`config.mk`:
```
export PLATFORM = asap7
export DESIGN_NAME = wrr_arbiter
export DESIGN_NICKNAME = d
export VERILOG_FILES = /design/src/rtl/wrr_arbiter.sv
export SDC_FILE = /design/constraint.sdc
export NUM_CORES = 1
export LEC_CHECK = 0
export BUFFER_PORTS_ARGS = -buffer_cell BUFx2_ASAP7_75t_R
export CAP_MARGIN = 20
export CELL_PAD_IN_SITES_DETAIL_PLACEMENT = 1
export CELL_PAD_IN_SITES_GLOBAL_PLACEMENT = 2
export CORE_AREA = 0.5 0.5 19.8 20
export CORNER = BC
export CTS_CLUSTER_DIAMETER = 5
export DETAILED_ROUTE_END_ITERATION = 6
export DIE_AREA = 0 0 20.3 20.5
export GPL_TIMING_DRIVEN = 0
export PLACE_DENSITY = 0.88
export SLEW_MARGIN = 20
export SYNTH_ARGS = -nofsm -noshare
export SYNTH_HDL_FRONTEND = slang
export SYNTH_SLANG_ARGS = --single-unit
```
`constraint.sdc`:
```
# times in ps, capacitances in fF
create_clock -name clock -period 1035 [get_ports clock]
set_input_delay 103.5 -clock clock [delete_from_list [all_inputs] [get_ports clock]]
set_output_delay 103.5 -clock clock [all_outputs]
set_load 1 [all_outputs]
```
`src/rtl/wrr_arbiter.sv`:
```
// Weighted round-robin arbiter with a registered one-hot grant, encoded grant index
// and per-client burst credit; the last owner is always scanned last.
module wrr_arbiter #(
  parameter int  CLIENTS  = 32,
  parameter int  WEIGHT_W = 4,
  localparam int IDX_W    = $clog2(CLIENTS)
) (
  input  logic                        clock,
  input  logic                        reset_n,
  input  logic [CLIENTS-1:0]          request,
  input  logic [CLIENTS*WEIGHT_W-1:0] weight,
  input  logic                        stall,
  output logic [CLIENTS-1:0]          grant,
  output logic [IDX_W-1:0]            grant_id,
  output logic                        grant_valid
);

  logic [CLIENTS-1:0]  r_grant;
  logic [IDX_W-1:0]    r_grant_id;
  logic                r_grant_valid;
  logic [IDX_W-1:0]    r_owner;
  logic [WEIGHT_W-1:0] r_credit;
  logic                r_stall_rec;

  logic [WEIGHT_W-1:0] w_wt [CLIENTS];
  logic [IDX_W-1:0]    w_idx;
  logic [IDX_W-1:0]    w_winner;
  logic                w_found;
  logic                w_hold;

  function automatic logic [CLIENTS-1:0] onehot(input logic [IDX_W-1:0] idx);
    logic [CLIENTS-1:0] v;
    v      = {CLIENTS{1'b0}};
    v[idx] = 1'b1;
    return v;
  endfunction

  // Unpack the flat weight bus into one field per client.
  always_comb begin
    for (int i = 0; i < CLIENTS; i++) begin
      w_wt[i] = weight[i*WEIGHT_W +: WEIGHT_W];
    end
  end

  // Rotating priority scan starting just after the owner, with the owner itself last.
  always_comb begin
    w_found  = 1'b0;
    w_winner = {IDX_W{1'b0}};
    w_idx    = {IDX_W{1'b0}};
    for (int i = 1; i <= CLIENTS; i++) begin
      w_idx    = IDX_W'((int'(r_owner) + i) % CLIENTS);
      w_winner = (request[w_idx] && !w_found) ? w_idx : w_winner;
      w_found  = w_found | request[w_idx];
    end
  end

  // The stall-recovery flag lets the owner resume its burst although the grant was cleared.
  assign w_hold = (r_grant_valid | r_stall_rec) & request[r_owner] &
                  (r_credit != {WEIGHT_W{1'b0}});

  // Arbitration state and registered outputs.
  always_ff @(posedge clock or negedge reset_n) begin
    if (!reset_n) begin
      r_grant       <= {CLIENTS{1'b0}};
      r_grant_id    <= {IDX_W{1'b0}};
      r_grant_valid <= 1'b0;
      r_owner       <= IDX_W'(CLIENTS - 1);
      r_credit      <= {WEIGHT_W{1'b0}};
      r_stall_rec   <= 1'b0;
    end else if (stall) begin
      r_grant       <= {CLIENTS{1'b0}};
      r_grant_id    <= {IDX_W{1'b0}};
      r_grant_valid <= 1'b0;
      r_stall_rec   <= 1'b1;
    end else begin
      r_stall_rec <= 1'b0;
      if (w_hold) begin
        r_grant       <= onehot(r_owner);
        r_grant_id    <= r_owner;
        r_grant_valid <= 1'b1;
        r_credit      <= r_credit - {{(WEIGHT_W-1){1'b0}}, 1'b1};
      end else if (w_found) begin
        r_grant       <= onehot(w_winner);
        r_grant_id    <= w_winner;
        r_grant_valid <= 1'b1;
        r_owner       <= w_winner;
        r_credit      <= w_wt[w_winner];
      end else begin
        r_grant       <= {CLIENTS{1'b0}};
        r_grant_id    <= {IDX_W{1'b0}};
        r_grant_valid <= 1'b0;
      end
    end
  end

  assign grant       = r_grant;
  assign grant_id    = r_grant_id;
  assign grant_valid = r_grant_valid;

endmodule

```
Yosys cells after proc, flatten, opt, wreduce, memory -nomap -nowiden
Index checks and enable logic that the tools add are counted.
Widths: inputs -> output; s select.
Word-level totals
  register bits after elaboration: 48
  input port bits: 163
  output and inout port bits: 38
  logic and storage cells: 298
Operators by class
  $add $sub $neg: 33
  magnitude comparators: 37
  muxes and demuxes: 117
  bitwise gates (word level): 37
  reductions and logical operators: 68
Operator list (number)
  $lt 5x6->1 const B: 34
  $mux 5: 35
  $bmux 1 s5: 33
  $mux 32: 3
  $add 5x5->5 const B: 16
  $add 5x4->5 const B: 8
  $mux 1: 39
  $logic_and 1x1->1: 33
  $or 1x1->1: 32
  $logic_not 1->1: 31
  $add 5x3->5 const B: 4
  $bmux 4 s5: 1
  $mux 4: 4
  $add 5x1->5 const B: 2
  $add 5x2->5 const B: 2
  $demux 1 s5: 2
  $ge 5x1->1 const B: 2
  $ge 6x6->1 const B: 1
  $not 5->6: 1
  $reduce_bool 4->1: 1
  $sub 4x1->4 const B: 1
  $reduce_and 3->1: 1
  $and 1x1->1: 2
  $not 1->1: 2
  2 further kinds: 2

Longest topological paths before layout
Gate-level depths: netlist (run 1).
  word-level depth: 43
  gate-level depth with buffers: 25
  gate-level depth less buffers: 17

Least setup slack after synthesis (run 1)
No wires, ideal clock.
  path kind: input-to-reg
  from: input request[0]
  to: register r_grant[21] (netlist: grant[21])
  setup time: 14.6 ps
  data arrival time: 509.5 ps
  required time: 1020.4 ps
  slack: 510.8 ps
  cell stages on the path: 19
  buffers on the path: 4
  path through: NAND2x1 OA211x2 OA33x2 OA211x2 OA21x2 AND5x1 AND2x4 BUFx12f AND4x2 OR3x1 OR4x1 AO221x1 OR3x2 BUFx6f BUFx4f OR3x1 BUFx3 OAI22x1 AND2x2
Between the ends
  longest elaborated chain between the ends: 42
  elaborated cells between the ends (all ways): 201
  classes of those cells: order compare (2); mux (103); bitwise (33); reduce/logical (63)
Ends and longest elaborated chain
  start, declared: line 10  | input logic [CLIENTS-1:0] request,
  $bmux 1 s5: line 52, 53
  $mux 1 (implied by the code): line 52, 53
  $logic_not 1->1 / $or 1x1->1 (equally long branches): line 52, 53
  $logic_and 1x1->1 (tied with other cells): line 52  | w_winner = (request[w_idx] && !w_found) ? w_idx : w_winner;
  $mux 5 (tied with other cells) (29 in series): line 52
  $mux 5 / $logic_and 1x1->1 (equally long branches): line 52
  $mux 5: line 52
  $lt 5x6->1 (implied by the code) / $ge 5x1->1 (equally long branches): line 34  | v[idx] = 1'b1;
  $logic_and 1x1->1 (implied by the code): line 34
  $mux 1 (implied by the code): line 34
  $demux 1 s5: line 34
  $mux 32: line 82  | end else if (w_found) begin
  $mux 32 *: line 77  | if (w_hold) begin
  $mux 32 *: line 70  | end else if (stall) begin
  end signal, assigned: line 71  | r_grant <= {CLIENTS{1'b0}};
  end signal, assigned: line 78  | r_grant <= onehot(r_owner);
  end signal, assigned: line 83  | r_grant <= onehot(w_winner);
  end, declared: line 18  | logic [CLIENTS-1:0] r_grant;
Mark *: on every way between the ends. The rest lies on a longest branch, timed or not. The select of a mux whose other input is x is not followed.
A chain may end at the register's enable or synchronous reset.

Worst setup path in the final report (run 1)
  from: register r_owner[3]
  to: register r_credit[0]
Between the ends
  longest elaborated chain between the ends: 42
  elaborated cells between the ends (all ways): 233
  classes of those cells: add/sub (32); mux (103); bitwise (34); reduce/logical (64)
Ends and longest elaborated chain
  start, declared: line 21  | logic [IDX_W-1:0] r_owner;
  start signal, assigned: line 67  | r_owner <= IDX_W'(CLIENTS - 1);
  start signal, assigned: line 86  | r_owner <= w_winner;
  $add 5x1->5 / $add 5x2->5 (equally long branches): line 51  | w_idx = IDX_W'((int'(r_owner) + i) % CLIENTS);
  $bmux 1 s5: line 52, 53
  $mux 1 (implied by the code): line 52, 53
  $logic_not 1->1 / $or 1x1->1 (equally long branches): line 52, 53
  $logic_and 1x1->1 (tied with other cells): line 52
  $mux 5 (tied with other cells) (29 in series): line 52
  $mux 5 / $logic_and 1x1->1 (equally long branches): line 52
  $mux 5: line 52
  $not 5->6 (implied by the code): line 87  | r_credit <= w_wt[w_winner];
  $bmux 4 s5: line 87
  $mux 4 (implied by the code) (2 in series): line 87
  $mux 4: line 82
  $mux 4: line 77
  end signal, assigned: line 68  | r_credit <= {WEIGHT_W{1'b0}};
  end signal, assigned: line 81  | r_credit <= r_credit - {{(WEIGHT_W-1){1'b0}}, 1'b1};
  end signal, assigned: line 87
  end, declared: line 22  | logic [WEIGHT_W-1:0] r_credit;
Several ways; a longest one is shown, not always the timed one. The select of a mux whose other input is x is not followed.

==> metrics.csv, run 1 <==
metric;value;unit
wl_m3;2.64;mm
startpoint_type;register;
finalHoldViolCount;0;
coreArea;374;um2
yosys.area.top_type;DFFASRHQNx1;
drt_iter0_markers;283;
synthesis.area;143;um2
drc;0;
fp.dieW;20.3;um
portBuffers;200;
min_from;r_credit[2];
yosysTopAreaCellShare;12.7;%
reg2reg_depth;20;
maxSlewHeadroom;50.6;%
maxSlewViolCount;0;
critPathTopFamily;simple AND/OR/NAND/NOR gates;
synth-seq-area-share;12.7;%
syn_avg_cell_area;0.111;um2
timing.rr.start;r_owner[3];
place_congestion;0.650;
min_to;r_credit[2];
cts_tree;done;
finalNetCount;1711;
cpMaxStageDelayCell;DFFASRHQNx1;
crit_required;1065;ps
ctsHoldBuffers;0;
row_count;72;
fin_crit_sh;58.5;%
die_h;20.5;um
rrSetupSlack;430;ps
start_util;38.4;%
crit_type;reg2reg;
grt_pass1_wl;7.35;mm
endpoint_kind;register;
post-synth-top-count-cell;INVx1;
reg2reg_to;r_credit[0];
yosysUniqueCellTypes;56;
wl;5.12;mm
areaGrowthSynthToFinish;15.2;%
dpl.hpwl;4.30;mm
n_fill_cell;2735;
h-tree-depth;2;
grt_overflow;0;
via_per_inst;8.42;
drv_cap;0;
ys_async_sr_fraction;100;%
path_cells;INVx1 -> BUFx3 -> BUFx2 -> XNOR2x2 -> OR3x1 -> OAI21x1 -> AO32x1 -> NOR3x1 -> AND3x1 -> AND4x2 -> BUFx6f -> AND4x1 -> AO22x1 -> OA21x2 -> NOR3x1 -> BUFx2 -> OA211x2 -> OR3x1 -> OA211x2 -> AOI21x1;
clock_sinks;48;
seqCellArea;18.2;um2
status;completed;
fmaxAchievable;1650;MHz
firstDrtPassIters;4;
die-area;416;um2
io_pins;201;
rsz0062_at_grt;false;
clock_path_buffers;2;
dr.max_layer_used;M5;
drive_above_1_share;44.8;%
dr_total_vias;14252;
finalClockSkew;3.05;ps
ys.warnings.count;1;
route.m4.wl;494;um
finalSetupTns;0;ps
hold_path_class;reg2reg;
drtAntennaViolNets;0;
path_buf_inv;5;
ys_top_cells_by_count;INVx1, NAND2x1, OA211x2;
fin_crit;605;ps
insertion_delay;43;ps
cts_setup_buffers;0;
numCtsBuffers;5;
whs_path_depth;3;
wl_per_cell;3.02;um
setup_violations;0;
path_max_fanout;10;
cts_root_buf;BUFx4;
tightest_slew;158;ps
path_clk_slew;19;ps
multiInputGateArea;108;um2
track_usage;14.3;%
m2_length;1.77;mm
grt_max_degree;49;
diodes;0;
synthFlopType;DFFASRHQNx1;
slowest_delay;60;ps
first_global_vias;12823;
syn_inst;1294;
cts_resized;0;
cp.arrival;635;ps
synth_area_leaders;DFFASRHQNx1, OA211x2, NAND2x1;
synth-seq-cells;48;
==> registers in the layout (all words and copies together), names as in the netlist <==
signal	cells
r_owner	5
r_stall_rec	1
grant_id	5
grant_valid	1
grant	32
r_credit	4
==> final cells by class <==
cell class | count | area share (%)
Sequential cell | 48 | 11.0
Tap cell | 144 | 2.54
Clock inverter | 1 | 0.0442
Inverter | 166 | 4.43
Tie cell | 48 | 1.27
Multi-Input combinational cell | 986 | 65.5
Timing Repair Buffer | 200 | 8.83
Buffer | 93 | 5.82
Clock buffer | 7 | 0.495
==> logic make-up after synthesis <==
logic type	synth area share, %
AO/OA/AOI/OAI	37.3
XOR/XNOR	4.16
buffers and inverters	11.8
flip-flops	12.7
other	0.0305
AND/OR/NAND/NOR	34.0
==> worst max-delay path by stage <==
stage | from | to | cells past startpoint
2_1_floorplan | request[0] | grant[21] | 19
3_3_place_gp | r_owner[3] | grant[13] | 21
3_5_place_dp | r_owner[3] | r_credit[0] | 20
4_1_cts | r_owner[3] | r_credit[0] | 20
5_1_grt | r_owner[3] | grant[13] | 21
6_report | r_owner[3] | r_credit[0] | 20
==> worst min-delay path, stage by stage (launching register included) <==
cell         delay (ps)
DFFASRHQNx1          43
INVx1                10
AOI21x1               8
AOI211x1              8
==> per-stage QoR <==
| stage | util [%] | hold WS [ps] | instances | setup WS (ps) | instance area, um2 |
|---|---|---|---|---|---|
| 2_1_floorplan | - | 49.8 | 1341 | 511 | 145 |
| 3_3_place_gp | 43.9 | 51.9 | 1685 | 446 | 164 |
| 3_5_place_dp | 43.9 | 53.8 | 1685 | 447 | 164 |
| 4_1_cts | 44.2 | 54.3 | 1693 | 443 | 165 |
| 5_1_grt | 44.2 | 57.1 | 1693 | 424 | 165 |
| 6_report | 44.2 | 55.1 | 1693 | 430 | 165 |
==> layout by cell type, fill, tap and decap left out, types with 20 or more instances in the layout <==
cell         synthesis  final
AND2x2              74     74
AND3x1              37     37
AND4x1              24     24
AO21x1              49     49
AOI211x1            22     22
BUFx2               50    251
DFFASRHQNx1         48     48
INVx1              163    163
NAND2x1            145    145
NOR2x1              42     42
OA211x2            144    144
OA21x2              56     56
OAI21x1             33     33
OAI22x1             23     23
OR2x2               20     20
OR3x1              106    106
TIEHIx1              1     48
XNOR2x2             32     32
==> per-layer routing <==
layer | up-vias | track usage [%]
M5 | 0 | 2.85
M1 | 5175 | -
M3 | 1059 | 32.5
M2 | 7830 | 31.0
M6 | 0 | 0
M7 | - | 0
M4 | 188 | 2.33
Power of run 1 is left out: the tool's default activity adds up to more than one toggle a clock period on the data nets, which glitch-free logic cannot reach.
==> run 2: changes to the inputs <==
- CORE_AREA: 0.5 0.5 19.8 20 -> 0.5 0.5 20.6 20.8
- DIE_AREA: 0 0 20.3 20.5 -> 0 0 21.1 21.3
- PLACE_DENSITY: 0.88 -> 0.82
- clock period: 1035 -> 620 ps (I/O delays scaled with it)
==> metrics.csv, run 2 (synthesis results as in run 1) <==
metric;value;unit
endpoint_kind;register;
rrSetupSlack;19;ps
ctsHoldBuffers;0;
whs_path_depth;1;
die-area;449;um2
cts_root_buf;BUFx4;
reg2reg_to;r_credit[0];
crit_required;650;ps
maxSlewViolCount;0;
drt_iter0_markers;344;
hold_path_class;in2reg;
diodes;0;
drtAntennaViolNets;0;
portBuffers;200;
largest_reg_flops;32;
grt_max_degree;49;
wl;5.26;mm
h-tree-depth;2;
maxSlewHeadroom;51.9;%
cts_tree;done;
dr_total_vias;13964;
min_from;stall;
reg2reg_depth;20;
setup_violations;0;
tightest_slew;154;ps
finalHoldViolCount;0;
path_max_fanout;10;
fp.dieW;21.1;um
timing.rr.start;r_owner[3];
dpl.hpwl;4.39;mm
finalSetupTns;0;ps
start_util;35.3;%
fin_cells;1699;
coreArea;406;um2
final_cell_mix;BUFx2, INVx1, NAND2x1;
rsz0062_at_grt;false;
final_common_cell;BUFx2;
wl_per_cell;3.09;um
grt_overflow;0;
grt_pass1_wl;7.66;mm
path_clk_slew;22;ps
insertion_delay;44;ps
via_per_inst;8.22;
place_congestion;0.619;
cts_setup_buffers;0;
drive_above_1_share;44.8;%
io_pins;201;
firstDrtPassIters;4;
track_usage;13.7;%
first_global_vias;12956;
fmaxAchievable;1660;MHz
areaGrowthSynthToFinish;15.3;%
crit_type;reg2reg;
clock_path_buffers;2;
min_to;r_stall_rec;
clock_sinks;48;
drc;0;
finalClockSkew;3.53;ps
numCtsBuffers;5;
hold_ws;16.9;ps
die_h;21.3;um
place_inst;1691;
cp.arrival;631;ps
cts_resized;0;
finalNetCount;1711;
startpoint_type;register;
fin_crit_sh;97.0;%
status;completed;
fin_crit;601;ps
row_count;75;
drv_cap;0;
==> run 2: worst max-delay path, cell delays in order (launching register included) <==
cell,delay [ps]
DFFASRHQNx1,59
INVx1,18
BUFx3,23
BUFx2,34
XNOR2x2,38
OR3x1,20
OAI21x1,13
AO32x1,34
NOR3x1,18
AND3x1,37
AND4x2,41
BUFx6f,21
AND4x1,31
AO22x1,19
OA21x2,18
NOR3x1,24
BUFx2,30
OA211x2,33
OR3x1,21
OA211x2,29
AOI21x1,8
==> run 2: how the worst max path moves through the flow <==
stage | depth (start not counted) | end | slack, ps | from
6_report | 20 | r_credit[0] | 19 | r_owner[3]
4_1_cts | 20 | r_credit[0] | 28 | r_owner[3]
3_3_place_gp | 21 | grant[9] | 31 | r_owner[3]
2_1_floorplan | 20 | grant[21] | 102 | r_owner[2]
5_1_grt | 20 | r_credit[0] | 8 | r_owner[3]
3_5_place_dp | 20 | r_credit[0] | 34 | r_owner[3]
==> run 2: per-stage QoR <==
step | worst slack [ps] | util (%) | instance area [um2]
after floorplan | 102 | - | 145
after global placement | 30.8 | 40.5 | 164
after detailed placement | 33.9 | 40.5 | 164
after CTS | 27.6 | 40.7 | 165
after global routing | 8.10 | 40.7 | 165
final | 18.8 | 40.7 | 165
==> run 2: metal layers <==
layer / track usage (%) / wire length [um] / vias up
M1: - / - / 5174
M4: 2.24 / 435 / 187
M3: 30.7 / 2710 / 967
M7: 0 / 0 / -
M6: 0 / 0 / 0
M5: 2.98 / 213 / 0
M2: 29.8 / 1900 / 7636
==> run 2: layout make-up <==
type	count	area (um2)
plain buffers	93	9.61
clock buffers	6	0.685
clock inverters	2	0.175
fillers	2849	240
inverters	166	7.32
multi-input cells	986	108
flip-flops and latches	48	18.2
well taps	150	4.37
tie cells	48	2.10
repair buffers	200	14.6
Power of run 2 is left out for the same reason.
==> run 3: changes to the inputs <==
- CELL_PAD_IN_SITES_DETAIL_PLACEMENT: 1 -> not set
- CELL_PAD_IN_SITES_GLOBAL_PLACEMENT: 2 -> not set
- CORE_AREA: 0.5 0.5 20.6 20.8 -> 0.5 0.5 16.8 17
- DIE_AREA: 0 0 21.1 21.3 -> 0 0 17.3 17.5
- PLACE_DENSITY: 0.82 -> 0.78
- REMOVE_ABC_BUFFERS: not set -> 1
==> metrics.csv, run 3 (synthesis results as in run 1) <==
metric;value;unit
status;complete, but fails checks;
failed_checks;setup timing;
start_util;54.5;%
finalNetCount;1661;
cp.arrival;664;ps
fp.dieW;17.3;um
fin_crit_sh;101;%
drc;0;
largest_reg_flops;32;
setup_slack;-5.98;ps
clock_sinks;48;
place_inst;1588;
wl_per_cell;2.58;um
path_clk_slew;21;ps
fin_crit;626;ps
diodes;0;
multiInputGateArea;110;um2
drive_above_1_share;43.7;%
startpoint_type;register;
row_count;60;
grt_overflow;0;
finalClockSkew;2.92;ps
place_congestion;0.679;
grt_pass1_wl;6.22;mm
die_h;17.5;um
drtAntennaViolNets;0;
endpoint_kind;register;
via_per_inst;8.55;
dr_total_vias;13850;
n_fill_cell;1488;
hold_ws;33.8;ps
tightest_slew;167;ps
timing.rr.start;r_owner[0];
fin_cells;1619;
clock_path_buffers;2;
track_usage;16.0;%
h-tree-depth;2;
final_cell_mix;BUFx2, INVx1, NAND2x1;
final_common_cell;BUFx2;
crit_path_start;r_owner[0];
maxSlewHeadroom;47.7;%
fmaxAchievable;1600;MHz
io_pins;201;
numCtsBuffers;5;
cts_tree;done;
seqCellArea;18.2;um2
die-area;303;um2
drt_iter0_markers;484;
insertion_delay;44;ps
hold_path_class;in2reg;
cts_root_buf;BUFx4;
maxSlewViolCount;0;
setup_violations;1;
dpl.hpwl;3.25;mm
min_from;stall;
finalHoldViolCount;0;
coreArea;263;um2
crit_type;reg2reg;
wl;4.18;mm
first_global_vias;12130;
drv_cap;0;
crit_required;658;ps
portBuffers;200;
firstDrtPassIters;4;
grt_max_degree;49;
path_max_fanout;35;
areaGrowthSynthToFinish;13.5;%
## run 3: changes by cell type in the layout (fill, tap and decap cells not counted), moves of 3 or more
cell / previous run / this run
BUFx12: 0 / 5
BUFx6f: 11 / 5
BUFx16f: 0 / 3
BUFx2: 250 / 200
BUFx4f: 5 / 0
AND3x1: 37 / 34
BUFx12f: 8 / 0
BUFx10: 0 / 9
## run 3: critical path: stages, from the launching register on
cell and delay (ps):
DFFASRHQNx1 48, BUFx6f 20, BUFx10 21, BUFx10 26, OA21x2 28, BUFx3 19, OR2x6 23, NOR2x1 15
AO33x2 26, OR2x2 19, AND5x2 35, AND3x2 29, AND4x2 35, AND4x2 34, NAND2x1 14, AO22x2 27
BUFx16f 19, BUFx16f 27, NAND2x1 14, OA211x2 21, OR3x1 12, OA21x2 17, AND5x1 30, AOI211x1 14
## run 3: timing repair
action,4_1_cts,5_1_grt
gates cloned,5,1
setup buffers,11,6
hold buffers,0,0
resized for setup,7,14
endpoints found under the setup margin,38,17
pin swaps,3,13
## run 3: metrics by stage
step | setup slack, ps | TNS, ps | area, um2 | util, %
floorplan | -460 | -17026 | 136 | -
global placement | -601 | -22041 | 154 | 58.4
detailed placement | -118 | -2026 | 158 | 60.1
CTS | 2.65 | 0 | 161 | 61.2
global route | -1.39 | -1.39 | 163 | 61.8
finish | -5.98 | -5.98 | 163 | 61.8
## run 3: area by class of cell
class	instances	area share, %
clock buffers	7	0.565
clock inverters	1	0.0627
inverters	166	4.53
multi-input cells	992	67.6
flip-flops and latches	48	11.2
well taps	120	2.15
tie cells	48	1.29
repair buffers	237	12.6
## run 3: metal layers
layer | share of wire [%] | global-route usage (%) | wire length, um
M2 | 30 | 37.4 | 1260
M3 | 49 | 33.0 | 2040
M4 | 16 | 3.26 | 662
M5 | 5.4 | 3.73 | 224
M6 | 0.072 | 0 | 3
M7 | 0 | 0 | 0
## run 3: final timing paths
check	end	slack, ps	cells past startpoint
max	r_credit[2]	-6	23
min	r_stall_rec	34	1
max reg2reg	r_credit[2]	-6	23
min reg2reg	r_credit[2]	52	3
max in group asynchronous	r_owner[1]	504	1
min in group asynchronous	grant[13]	45	1
Power of run 3 is left out for the same reason.
